File: src/rtl/ddr_axi_burst_master.sv
// ddr_axi_burst_master: AXI burst initiator for the ddr3 user port.
// Writes an address/beat pattern, reads it back and counts mismatches.
module ddr_axi_burst_master #(
  parameter int   CTRL_ADDR_WIDTH = 28,
  parameter int   AXI_DW          = 256,
  parameter logic AP              = 1'b1,
  parameter int   TIMEOUT         = 1023
) (
  input  logic                       core_clk,
  input  logic                       resetn,
  input  logic                       ddr_init_done,
  input  logic                       cmd_valid,
  output logic                       cmd_ready,
  input  logic                       cmd_write,
  input  logic [CTRL_ADDR_WIDTH-1:0] cmd_addr,
  input  logic [3:0]                 cmd_len,
  input  logic [3:0]                 cmd_id,
  output logic [CTRL_ADDR_WIDTH-1:0] axi_awaddr,
  output logic [3:0]                 axi_awlen,
  output logic [3:0]                 axi_awuser_id,
  output logic                       axi_awuser_ap,
  output logic                       axi_awvalid,
  input  logic                       axi_awready,
  output logic [AXI_DW-1:0]          axi_wdata,
  output logic [AXI_DW/8-1:0]        axi_wstrb,
  input  logic                       axi_wready,
  output logic [CTRL_ADDR_WIDTH-1:0] axi_araddr,
  output logic [3:0]                 axi_arlen,
  output logic [3:0]                 axi_aruser_id,
  output logic                       axi_aruser_ap,
  output logic                       axi_arvalid,
  input  logic                       axi_arready,
  input  logic [AXI_DW-1:0]          axi_rdata,
  input  logic [3:0]                 axi_rid,
  input  logic                       axi_rlast,
  input  logic                       axi_rvalid,
  output logic                       done,
  output logic [15:0]                err_cnt,
  output logic                       timeout
);

  typedef enum logic [2:0] {
    IDLE, WR_ADDR, WR_DATA, RD_ADDR, RD_DATA
  } state_t;

  localparam int TW = $clog2(TIMEOUT + 1);
  localparam logic [TW-1:0] TO_LAST = TW'(TIMEOUT - 1);

  state_t state_q, state_d;

  logic [CTRL_ADDR_WIDTH-1:0] addr_q;
  logic [3:0]  len_q;
  logic [3:0]  id_q;
  logic [3:0]  beat_q;
  logic [TW-1:0] to_cnt_q;
  logic        cmd_ready_q;
  logic        done_q;
  logic        timeout_q;
  logic [15:0] err_q;

  logic        cmd_hs;
  logic        last_beat;
  logic        progress;
  logic        to_hit;
  logic        beat_adv;
  logic        rd_err;
  logic [31:0] word;
  logic [AXI_DW-1:0] pat;

  assign cmd_hs    = cmd_valid && cmd_ready_q;
  assign last_beat = (beat_q == len_q);
  assign word      = 32'(addr_q) + 32'(beat_q);
  assign pat       = {(AXI_DW/32){word}};

  always_comb begin
    progress = 1'b0;
    beat_adv = 1'b0;
    unique case (state_q)
      WR_ADDR: progress = axi_awready;
      RD_ADDR: progress = axi_arready;
      WR_DATA: begin
        progress = axi_wready;
        beat_adv = axi_wready;
      end
      RD_DATA: begin
        progress = axi_rvalid;
        beat_adv = axi_rvalid;
      end
      default: ;
    endcase
  end

  // Abort once the counter would reach TIMEOUT with no progress this cycle.
  assign to_hit = (state_q != IDLE) && !progress
               && (to_cnt_q == TO_LAST);

  assign rd_err = (state_q == RD_DATA) && axi_rvalid
               && ((axi_rdata != pat)
                || (axi_rid != id_q)
                || (axi_rlast != last_beat));

  always_ff @(posedge core_clk) begin
    if (!resetn) state_q <= IDLE;
    else         state_q <= state_d;
  end

  always_comb begin
    state_d = state_q;
    unique case (state_q)
      IDLE:
        if (cmd_hs) state_d = cmd_write ? WR_ADDR : RD_ADDR;
      WR_ADDR:
        if (axi_awready) state_d = WR_DATA;
      WR_DATA:
        if (axi_wready && last_beat) state_d = IDLE;
      RD_ADDR:
        if (axi_arready) state_d = RD_DATA;
      RD_DATA:
        if (axi_rvalid && (axi_rlast || last_beat)) state_d = IDLE;
      default: state_d = IDLE;
    endcase
    if (to_hit) state_d = IDLE;
  end

  always_comb begin
    axi_awvalid   = (state_q == WR_ADDR);
    axi_arvalid   = (state_q == RD_ADDR);
    axi_awaddr    = addr_q;
    axi_awlen     = len_q;
    axi_awuser_id = id_q;
    axi_awuser_ap = AP;
    axi_araddr    = addr_q;
    axi_arlen     = len_q;
    axi_aruser_id = id_q;
    axi_aruser_ap = AP;
    axi_wdata     = pat;
    axi_wstrb     = '1;
    cmd_ready     = cmd_ready_q;
    done          = done_q;
    timeout       = timeout_q;
    err_cnt       = err_q;
  end

  always_ff @(posedge core_clk) begin
    if (!resetn) begin
      addr_q      <= '0;
      len_q       <= '0;
      id_q        <= '0;
      beat_q      <= '0;
      to_cnt_q    <= '0;
      cmd_ready_q <= 1'b0;
      done_q      <= 1'b0;
      timeout_q   <= 1'b0;
      err_q       <= '0;
    end else begin
      cmd_ready_q <= ddr_init_done && (state_d == IDLE);
      done_q      <= (state_q != IDLE) && (state_d == IDLE);
      timeout_q   <= timeout_q | to_hit;
      if (cmd_hs) begin
        addr_q <= cmd_addr;
        len_q  <= cmd_len;
        id_q   <= cmd_id;
        beat_q <= '0;
      end else if (beat_adv) begin
        beat_q <= beat_q + 4'd1;
      end
      if ((state_d != state_q) || progress)
        to_cnt_q <= '0;
      else if (state_q != IDLE)
        to_cnt_q <= to_cnt_q + 1'b1;
      if (rd_err && (err_q != 16'hFFFF))
        err_q <= err_q + 16'd1;
    end
  end

endmodule

File: config.mk
export PLATFORM = asap7
export DESIGN_NAME = ddr_axi_burst_master
export DESIGN_NICKNAME = d
export VERILOG_FILES = /design/src/rtl/ddr_axi_burst_master.sv
export SDC_FILE = /design/constraint.sdc
export NUM_CORES = 1
export LEC_CHECK = 0
export BUFFER_PORTS_ARGS = -buffer_cell BUFx2_ASAP7_75t_R
export CELL_PAD_IN_SITES_DETAIL_PLACEMENT = 1
export CELL_PAD_IN_SITES_GLOBAL_PLACEMENT = 1
export CORE_AREA = 1 1 22.4 22.6
export CORNER = TC
export CTS_BUF_LIST = BUFx2_ASAP7_75t_R
export CTS_CLUSTER_SIZE = 40
export DETAILED_ROUTE_END_ITERATION = 12
export DIE_AREA = 0 0 23.4 23.6
export PLACE_DENSITY_LB_ADDON = 0.1
export SLEW_MARGIN = 40
export SYNTH_ARGS = -nofsm -noshare
export SYNTH_HDL_FRONTEND = slang
export SYNTH_SLANG_ARGS = --single-unit
File: constraint.sdc
# times in ps, capacitances in fF
create_clock -name core_clk -period 1250 [get_ports core_clk]
set_input_delay 125 -clock core_clk [delete_from_list [all_inputs] [get_ports core_clk]]
set_output_delay 125 -clock core_clk [all_outputs]
set_load 2 [all_outputs]
==> metrics.yaml, run 1 <==
die:
  rows: 79
  dieHeight_um: 23.6
  initial_core_util_pct: 30.0
  ios: 689
  die_x_um: 23.4
  core_area_um2: 455
  dieArea_um2: 552
sta:
  hold_viol_final: 0
  finClkSkew_ps: 9.05
  rsz0062_at_grt: "false"
  tightest_slew_ps: 149
  period_needed_ps: 798
  post-route-period-util_pct: 63.8
  setup_ws_ps: 452
  fin_hold_ws_ps: 52.1
  setup_tns_ps: 0
  fmax_ghz: 1.25
  slew_violations: 0
  slew_headroom_pct: 53.5
  setup_viol: 0
clocking:
  path_clk_slew_ps: 45
  cts_htree_levels: 3
  hold_buffers: 0
  root_buffer: "BUFx2"
  numCtsBuffers: 9
  tritoncts: "built"
  clock-sinks: 72
  cts_buffer_depth: 2
  clkLatencyLatePin_ps: 70
  cts.repair.resized: 0
  cts_setup_buffers: 0
place:
  place_ws_ps: 468
  placed_cells: 1835
  dp_hpwl_um: 4950
  place.gp.congestion: 0.608
  port_buffers: 630
setup_path:
  critPathLaunchType: "flop"
  worstPathCellList: "INVx1, FAx1, MAJx2, OA21x2, OR3x1, OR3x2, INVx5, OR4x1, AO21x1, OR5x1, OR5x1, OR5x1, BUFx3, NAND2x1, AND3x2"
  worstPathRequired_ps: 1309
  r2r-end: "err_cnt[7]$_SDFFE_PN0P_"
  r2r_setup_slack_ps: 452
  cp_slowest_cell: "OA21x2"
  cpMostUsedCell: "OR5x1"
  path_max_fanout: 31
  path_buf_inv: 3
  r2r-start: "beat_q[1]$_SDFFE_PP0P_"
  rr_worst_depth: 15
  cp.arrival_ps: 857
  critPathTopFamily: "simple AND/OR/NAND/NOR gates"
  critPathMaxStageDelay_ps: 78
  critical_path_class: "flop to flop"
  end_kind: "flop"
finish:
  final_nets: 1997
  drive_gt1_share_pct: 51.7
  n_antenna_cell: 0
  syn_to_final_growth_pct: 21.5
  final_cells: 1853
detailed_routing:
  m2Wirelength_um: 2070
  first_pass_iters: 4
  wire_per_inst_um: 3.06
  drt_wl_total_um: 5680
  num_vias: 13400
  post-route-drc-count: 0
  routed-wl-m3_um: 2410
  wl_m4_um: 654
  drtIter0Drc: 196
  ant_nets: 0
  vias_per_cell: 7.23
worst_hold_path:
  min_to: "timeout$_SDFF_PN0_"
  hold_path_startpoint: "timeout$_SDFF_PN0_"
  hold_class: "flop to flop"
  hold_depth: 1
grt:
  grt_overflow: 0
  grt_max_degree: 41
  grtUsageTotal_pct: 11.7
  grt_first_pass_wirelength_um: 7990
  grt_pass1_vias: 13000
yosys:
  syn_inst: 1334
  synthArstFlopShare_pct: 0
  yosysWarnings: 1
  synth_cell_types: 48
  ys_seq_elements: 72
  synth.top_cell.area_share_pct: 18.2
  yosys.area.top_type: "BUFx2"
  ys_seq_area_share_pct: 15.4
  synth.most_common_cell: "BUFx2"
  syn_area_per_cell_um2: 0.102
  synth.area.top_cells: "BUFx2, DFFHQNx1, AO21x1"
  ys.flop_type: "DFFHQNx1"
  synth_top_cells_by_count: "BUFx2, INVx1, AO21x1"
  syn_area_um2: 136
pwr:
  peakVddDrop_v: 0.000526
  p_per_area_mw_per_mm2: 1280
  p_leak_nw: 158
run_status:
  outcome: "complete, no violations"
run:
  max_cap_viol_count: 0
-- worst max-delay path by stage --
stage                      startpoint                  endpoint  slack (ps)  cells past startpoint
2_1_floorplan  beat_q[1]$_SDFFE_PP0P_  err_cnt[11]$_SDFFE_PN0P_         595                     16
3_3_place_gp   beat_q[1]$_SDFFE_PP0P_   err_cnt[9]$_SDFFE_PN0P_         479                     15
3_5_place_dp   beat_q[1]$_SDFFE_PP0P_   err_cnt[8]$_SDFFE_PN0P_         468                     15
4_1_cts        beat_q[1]$_SDFFE_PP0P_   err_cnt[4]$_SDFFE_PN0P_         462                     15
5_1_grt        beat_q[1]$_SDFFE_PP0P_   err_cnt[9]$_SDFFE_PN0P_         428                     15
6_report       beat_q[1]$_SDFFE_PP0P_   err_cnt[7]$_SDFFE_PN0P_         452                     15
-- layer usage --
metal  GRT usage (%)  up-vias  share of wire [%]
M1                 -     5037                  -
M2              23.8     6907                 36
M3              21.7     1025                 43
M4              6.07      420                 12
M5              6.32        0                9.5
M6                 0        0                  0
M7                 0        -                  0
-- stage by stage --
step	total power, mW	util [%]	cell area [um2]
finish	0.212	36.4	166
global route	0.220	36.4	166
CTS	0.214	36.4	165
detailed placement	0.178	36.1	164
global placement	0.178	36.0	164
floorplan	0.147	-	139
-- kinds of logic (layout without fill, tap and decap cells) --
family,count (synthesis),count (layout),share of synthesized area [%]
buffers and inverters,473,778,23.0
AND/OR/NAND/NOR,455,455,32.5
XOR/XNOR,53,53,6.25
other,2,58,0.0642
flip-flops,72,72,15.4
adder cells (fa/ha/maj),2,2,0.246
AO/OA/AOI/OAI,277,277,22.5
-- where the power goes --
part	switching (mW)	total [mW]	leakage [nW]	internal, mW
combinational	0.0518	0.0997	140	0.0477
clock	0.0276	0.0374	1.28	0.00984
sequential	0.00421	0.0753	15.9	0.0710
-- sequential cells by signal, indices dropped and copies added (netlist names) --
signal,flops
to_cnt_q,10
err_cnt,16
axi_arlen,4
cmd_ready,1
done,1
axi_araddr,28
axi_aruser_id,4
timeout,1
beat_q,4
state_q,3
-- layout make-up --
type,instances,area (um2)
clock buffer,9,0.656
clock inverter,7,0.583
fill,3120,289
inverter,125,5.54
multi-input combinational,787,83.8
sequential,72,21.0
tap,158,4.61
tie,58,2.54
timing repair buffer,637,46.8
-- cells in the final DEF, fill, tap and decap left out, types with 14 or more instances in the layout --
master,instances
TIEHIx1,34
AND5x1,19
OR4x1,55
AND3x2,14
NAND2x1,65
TIELOx1,24
OA211x2,48
AND4x1,29
AO21x1,93
XNOR2x2,35
OAI21x1,21
AND2x2,22
DFFHQNx1,72
AND3x1,49
BUFx2,639
XOR2x2,17
OR3x1,61
NOR3x1,15
AOI21x1,28
OR5x1,30
OA21x2,42
OR2x2,27
NOR2x1,60
INVx1,123
Power figures use the tool's default switching activity.
==> run 2, diff against run 1 <==
Settings changed: ABC_AREA set to 1, CORE_AREA 1 1 22.4 22.6 to unset, CORE_MARGIN set to 1, CORE_UTILIZATION set to 33, DIE_AREA 0 0 23.4 23.6 to unset.
Clock period 1250 ps to 700 ps, I/O delays scaled along.
==> metrics.yaml, run 2 <==
pwr:
  p_leak_nw: 205  # +30%
  p_per_area_mw_per_mm2: 2040  # +59%
  finalPower_uw: 483  # +130%
  peakVddDrop_v: 0.000851  # +62%
yosys:
  yosys.area.top_type: "NAND2x1"
  ys.flop_type: "DFFHQNx1"
  synth.most_common_cell: "BUFx2"
  yosysWarnings: 1  # unchanged
  synth_top_cells_by_count: "BUFx2, NAND2x1, NOR2x1"
  syn_area_per_cell_um2: 0.103  # +0.57%
  synth.top_cell.area_share_pct: 12.6  # -5.7 points
  synth_cell_types: 38  # -21%
  synthArstFlopShare_pct: 0  # unchanged
  ys_seq_elements: 72  # unchanged
  synth.area.top_cells: "NAND2x1, NOR2x1, BUFx2"
  syn_area_um2: 204  # +50%
  syn_inst: 1988  # +49%
  ys_seq_area_share_pct: 10.3  # -5.1 points
finish:
  final_common_cell: "BUFx2"
  final_nets: 2691  # +35%
  final_cell_area_um2: 237  # +43%
  final_cells: 2571  # +39%
  layout_common_cells: "BUFx2, NAND2x1, NOR2x1"
  drive_gt1_share_pct: 41.6  # -10 points
  largest_register_ffs: 28  # unchanged
  n_antenna_cell: 0  # unchanged
  syn_to_final_growth_pct: 16.3
place:
  placed_area_um2: 235  # +43%
  place.gp.congestion: 0.577  # -5.1%
  placed_cells: 2544  # +39%
  port_buffers: 630  # unchanged
  dp_hpwl_um: 5860  # +18%
setup_path:
  critPathLaunchType: "flop"
  path_max_fanout: 16  # -48%
  critical_path_class: "flop to flop"
  cp.arrival_ps: 732  # -125 ps
  worstPathRequired_ps: 769  # -540 ps
  end_kind: "flop"
  rr_worst_depth: 23  # +8
sta:
  slew_headroom_pct: 45.6  # -7.9 points
  setup_tns_ps: 0  # unchanged
  hold_viol_final: 0  # unchanged
  fin_hold_ws_ps: 11.6  # -40.4 ps
  slew_violations: 0  # unchanged
  period_needed_ps: 664  # -134 ps
  finClkSkew_ps: 8.27  # -0.786 ps
  post-route-period-util_pct: 94.8  # +31 points
  rsz0062_at_grt: "false"
  fmax_ghz: 1.51  # +20%
  setup_viol: 0  # unchanged
  tightest_slew_ps: 174  # +25.2 ps
run_status:
  outcome: "complete, no violations"
grt:
  grt_first_pass_wirelength_um: 9670  # +21%
  grtUsageTotal_pct: 10.8  # -0.96 points
  top_usage_layer: "M2"
  grt_overflow: 0  # unchanged
  grt_use_m4_pct: 4.40  # -1.7 points
  grt_max_degree: 47  # +15%
  grt_pass1_vias: 16500  # +27%
  use_m2_pct: 23.6  # -0.25 points
  globalRoutem3Util_pct: 20.4  # -1.3 points
clocking:
  numCtsBuffers: 9  # unchanged
  clock-sinks: 72  # unchanged
  clkLatencyLatePin_ps: 72  # +2 ps
  tritoncts: "built"
  cts_buffer_depth: 2  # unchanged
  root_buffer: "BUFx2"
  cts_htree_levels: 3  # unchanged
  path_clk_slew_ps: 46  # about the same
detailed_routing:
  routed-wl-m3_um: 2960  # +23%
  wire_per_inst_um: 2.60  # -15%
  vias_per_cell: 6.54  # -9.5%
  drt_wl_total_um: 6680  # +18%
  post-route-drc-count: 0  # unchanged
  num_vias: 16800  # +26%
  first_pass_iters: 6  # +2
  drtIter0Drc: 139  # -29%
  wl_m4_um: 596  # -8.9%
  m2Wirelength_um: 2670  # +29%
  ant_nets: 0  # unchanged
die:
  core_area_um2: 610  # +34%
  dieArea_um2: 722  # +31%
  initial_core_util_pct: 33.5  # +3.5 points
  dieHeight_um: 26.9  # +14%
  ios: 689  # unchanged
  die_x_um: 26.9  # +15%
  rows: 91  # +15%
run:
  max_cap_viol_count: 0  # unchanged
worst_hold_path:
  hold_depth: 2  # +1
  hold_class: "input port to flop"
## run 2: cell types whose count changed after synthesis, moves of 30 or more
cell / before / now
NAND2x1: 65 / 293
XOR2x2: 17 / 118
NAND3x1: 6 / 80
OR4x1: 55 / 5
OR3x1: 61 / 10
AO21x1: 93 / 8
INVx1: 123 / 263
NOR2x1: 60 / 285
OA21x2: 42 / 78
OA211x2: 48 / 0
AOI21x1: 28 / 119
OAI21x1: 21 / 134
OR5x1: 30 / 0
## run 2: power breakdown
part           total [mW]  switching [mW]  leakage [nW]  internal, mW
registers           0.133         0.00610          15.9         0.127
logic               0.279           0.156           188         0.123
clock network      0.0709          0.0521          1.46        0.0189
total               0.483           0.215           205         0.269
## run 2: logic make-up after synthesis
family	after synthesis	share of synthesized area [%]
simple gates	782	38.5
buf+inv	616	18.6
xor+xnor	168	13.2
other cells	2	0.0428
flops	72	10.3
fa+ha+maj	1	0.100
compound gates	347	19.3
## run 2: cell type report
class	count	area [um2]
Tap cell	182	5.31
Tie cell	58	2.54
Clock inverter	7	0.685
Fill cell	4270	373
Inverter	274	12.2
Sequential cell	72	21.0
Clock buffer	9	0.656
Multi-Input combinational cell	1298	145
Timing Repair Buffer	671	49.6
## run 2: worst paths after layout
check,start,end,slack (ps)
max,axi_araddr[0]$_SDFFE_PN0P_,err_cnt[13]$_SDFFE_PN0P_,36
min,cmd_id[0],axi_aruser_id[0]$_SDFFE_PN0P_,12
max reg2reg,axi_araddr[0]$_SDFFE_PN0P_,err_cnt[13]$_SDFFE_PN0P_,36
min reg2reg,timeout$_SDFF_PN0_,timeout$_SDFF_PN0_,68
## run 2: layer usage
layer	vias to the layer above	part of all wire [%]
M7	-	0
M2	8806	40
M3	1005	44
M5	6	6.8
M4	378	8.9
M6	0	0
M1	6613	-
## run 2: timing repair
action | in CTS | in global routing
endpoints found under the setup margin | 7 | 5
hold endpoints to repair | 0 | 1
setup buffers | 6 | 2
gates resized for setup | 2 | 0
pin swaps | 2 | 1
hold buffers | 0 | 1
## run 2: metrics by stage
step / setup WS [ps] / utilization (%)
global route: 1.03 / 38.9
floorplan: 90.6 / -
finish: 36.4 / 38.9
global placement: -3.83 / 38.5
CTS: 22.5 / 38.8
detailed placement: -13.9 / 38.5
## run 2: worst max-delay path, cell delays in order (launching register included)
cell      delay (ps)
DFFHQNx1          71
NOR2x1            25
FAx1              45
INVx1             34
NAND2x1           23
OAI21x1           39
NAND2x2           43
NOR3x2            38
NAND2x2           40
BUFx3             29
BUFx6f            19
BUFx3             24
NAND3x1           13
NAND2x1           16
NOR2x1            13
NAND2x1           14
NOR2x1            16
NAND2x1           18
NOR2x1            17
NAND2x1           17
OAI21x1           11
BUFx3             32
NAND2x1           27
AOI21x1           14
==> run 3, diff against run 2 <==
Settings changed: CAP_MARGIN set to 20, CELL_PAD_IN_SITES_DETAIL_PLACEMENT 1 to unset, CELL_PAD_IN_SITES_GLOBAL_PLACEMENT 1 to unset, CORE_AREA set to 1 1 22.9 23.1, CORE_MARGIN 1 to unset, CORE_UTILIZATION 33 to unset, DIE_AREA set to 0 0 23.9 24.1.
==> metrics.yaml, run 3 (same netlist as run 2, synthesis figures left out) <==
sta:
  period_needed_ps: 664  # +0.374 ps
  hold_viol_final: 0  # unchanged
  finClkSkew_ps: 8.24  # -0.0213 ps
  setup_ws_ps: 36.1  # -0.374 ps
  slew_violations: 0  # unchanged
  setup_tns_ps: 0  # unchanged
  fin_hold_ws_ps: 9.63  # -2.02 ps
  setup_viol: 0  # unchanged
  tightest_slew_ps: 157  # -17.2 ps
  slew_headroom_pct: 51.0  # +5.4 points
  post-route-period-util_pct: 94.8  # about the same
  fmax_ghz: 1.51  # about the same
die:
  initial_core_util_pct: 42.7  # +9.2 points
  ios: 689  # unchanged
  dieHeight_um: 24.1  # -10%
  die_x_um: 23.9  # -11%
  rows: 81  # -11%
  core_area_um2: 478  # -22%
  dieArea_um2: 576  # -20%
finish:
  final_common_cell: "BUFx2"
  n_antenna_cell: 0  # unchanged
  drive_gt1_share_pct: 41.8  # +0.17 points
  fin_util_pct: 49.6  # +11 points
  final_cell_area_um2: 237  # about the same
  layout_common_cells: "BUFx2, NAND2x1, NOR2x1"
  syn_to_final_growth_pct: 16.2  # about the same
  final_cells: 2546  # -0.97%
  largest_register_ffs: 28  # unchanged
  final_nets: 2686  # -0.19%
clocking:
  root_buffer: "BUFx2"
  path_clk_slew_ps: 47  # about the same
  hold_buffers: 0  # unchanged
  numCtsBuffers: 9  # unchanged
  cts_buffer_depth: 2  # unchanged
  clock-sinks: 72  # unchanged
  cts_htree_levels: 3  # unchanged
  clkLatencyLatePin_ps: 71  # about the same
  tritoncts: "built"
place:
  place.gp.congestion: 0.602  # +4.4%
  port_buffers: 630  # unchanged
  place_ws_ps: -0.111  # +13.8 ps
  placed_area_um2: 233  # -0.84%
  dp_hpwl_um: 5140  # -12%
  placed_cells: 2508  # -1.4%
grt:
  grt_overflow: 0  # unchanged
  grt_pass1_vias: 15900  # -4.0%
  grt_first_pass_wirelength_um: 8580  # -11%
  grtUsageTotal_pct: 11.8  # +1.1 points
  grt_max_degree: 47  # unchanged
setup_path:
  end_kind: "flop"
  critPathTopFamily: "simple AND/OR/NAND/NOR gates"
  path_max_fanout: 17  # +1
  r2r-start: "beat_q[0]$_SDFFE_PP0P_"
  critPathLaunchType: "flop"
  worstPathRequired_ps: 755  # -13 ps
  critPathMaxStageDelay_ps: 73  # +3 ps
  critical_path_class: "flop to flop"
  worstPathCellList: "NOR2x1, FAx1, OAI21x1, NAND3x2, NOR2x2, NAND2x1, OAI21x1, BUFx3, NAND2x1, NOR2x1, OAI21x1, NOR2x1, NAND2x1, NOR2x1, NAND2x1, NOR2x1, AOI21x1, BUFx3, NAND2x1, AOI21x1"
  cp_slowest_cell: "DFFHQNx1"
  cp.arrival_ps: 719  # -13 ps
  startpoint: "beat_q[0]$_SDFFE_PP0P_"
  path_buf_inv: 2  # -3
detailed_routing:
  wire_per_inst_um: 2.32  # -11%
  num_vias: 16500  # -1.8%
  first_pass_iters: 4  # -2
  vias_per_cell: 6.48  # -0.83%
  post-route-drc-count: 0  # unchanged
  ant_nets: 0  # unchanged
  drtIter0Drc: 159  # +14%
  drt_wl_total_um: 5910  # -12%
worst_hold_path:
  hold_path_startpoint: "ddr_init_done"
  hold_class: "input port to flop"
pwr:
  peakVddDrop_v: 0.000799  # -6.2%
  p_leak_nw: 205  # +0.17%
  finalPower_uw: 482  # -0.29%
  p_per_area_mw_per_mm2: 2030  # -0.22%
run:
  max_cap_viol_count: 0  # unchanged
run_status:
  outcome: "complete, no violations"
run 3: changes by cell type in the layout (fill, tap and decap cells not counted), moves of 2 or more:
| cell | change |
|---|---|
| INVx4 | +3 |
| NOR2x1 | -3 |
| BUFx12 | +2 |
| BUFx3 | -7 |
| DFFHQNx1 | -2 |
| INVx6 | -2 |
| DFFHQNx2 | +2 |
| NOR2x2 | +3 |
run 3: worst paths after layout:
check / endpoint / slack (ps) / cells past startpoint
worst max-delay path: err_cnt[11]$_SDFFE_PN0P_ / 36 / 20
worst min-delay path: cmd_ready$_SDFF_PN0_ / 10 / 2
worst max register to register: err_cnt[11]$_SDFFE_PN0P_ / 36 / 20
worst min register to register: timeout$_SDFF_PN0_ / 67 / 2
run 3: metal layers:
layer  vias to the layer above  GRT usage, %  wire, um
M1                        6603             -         -
M2                        8435          25.6      2170
M6                           0             0         0
M7                           -             0         0
M4                         366          5.62       738
M3                        1100          22.8      2630
M5                           2          4.05       369
run 3: timing repair:
action	4_1_cts	5_1_grt
setup endpoints to repair	16	24
pin swaps	0	6
setup buffers	0	20
gates resized for setup	2	7
gates cloned	0	0
run 3: layout make-up:
type,count,area [um2]
clock buffer,9,0.656
clock inverter,7,0.889
fill,2805,241
inverter,274,12.2
multi-input combinational,1298,146
sequential,72,21.0
tap,162,4.72
tie,58,2.54
timing repair buffer,666,49.6
run 3: power by group:
part	internal (mW)	switching, mW	leakage, nW
Clock	0.0187	0.0528	1.43
Sequential	0.127	0.00616	16.0
Combinational	0.123	0.154	188
Total	0.269	0.213	205
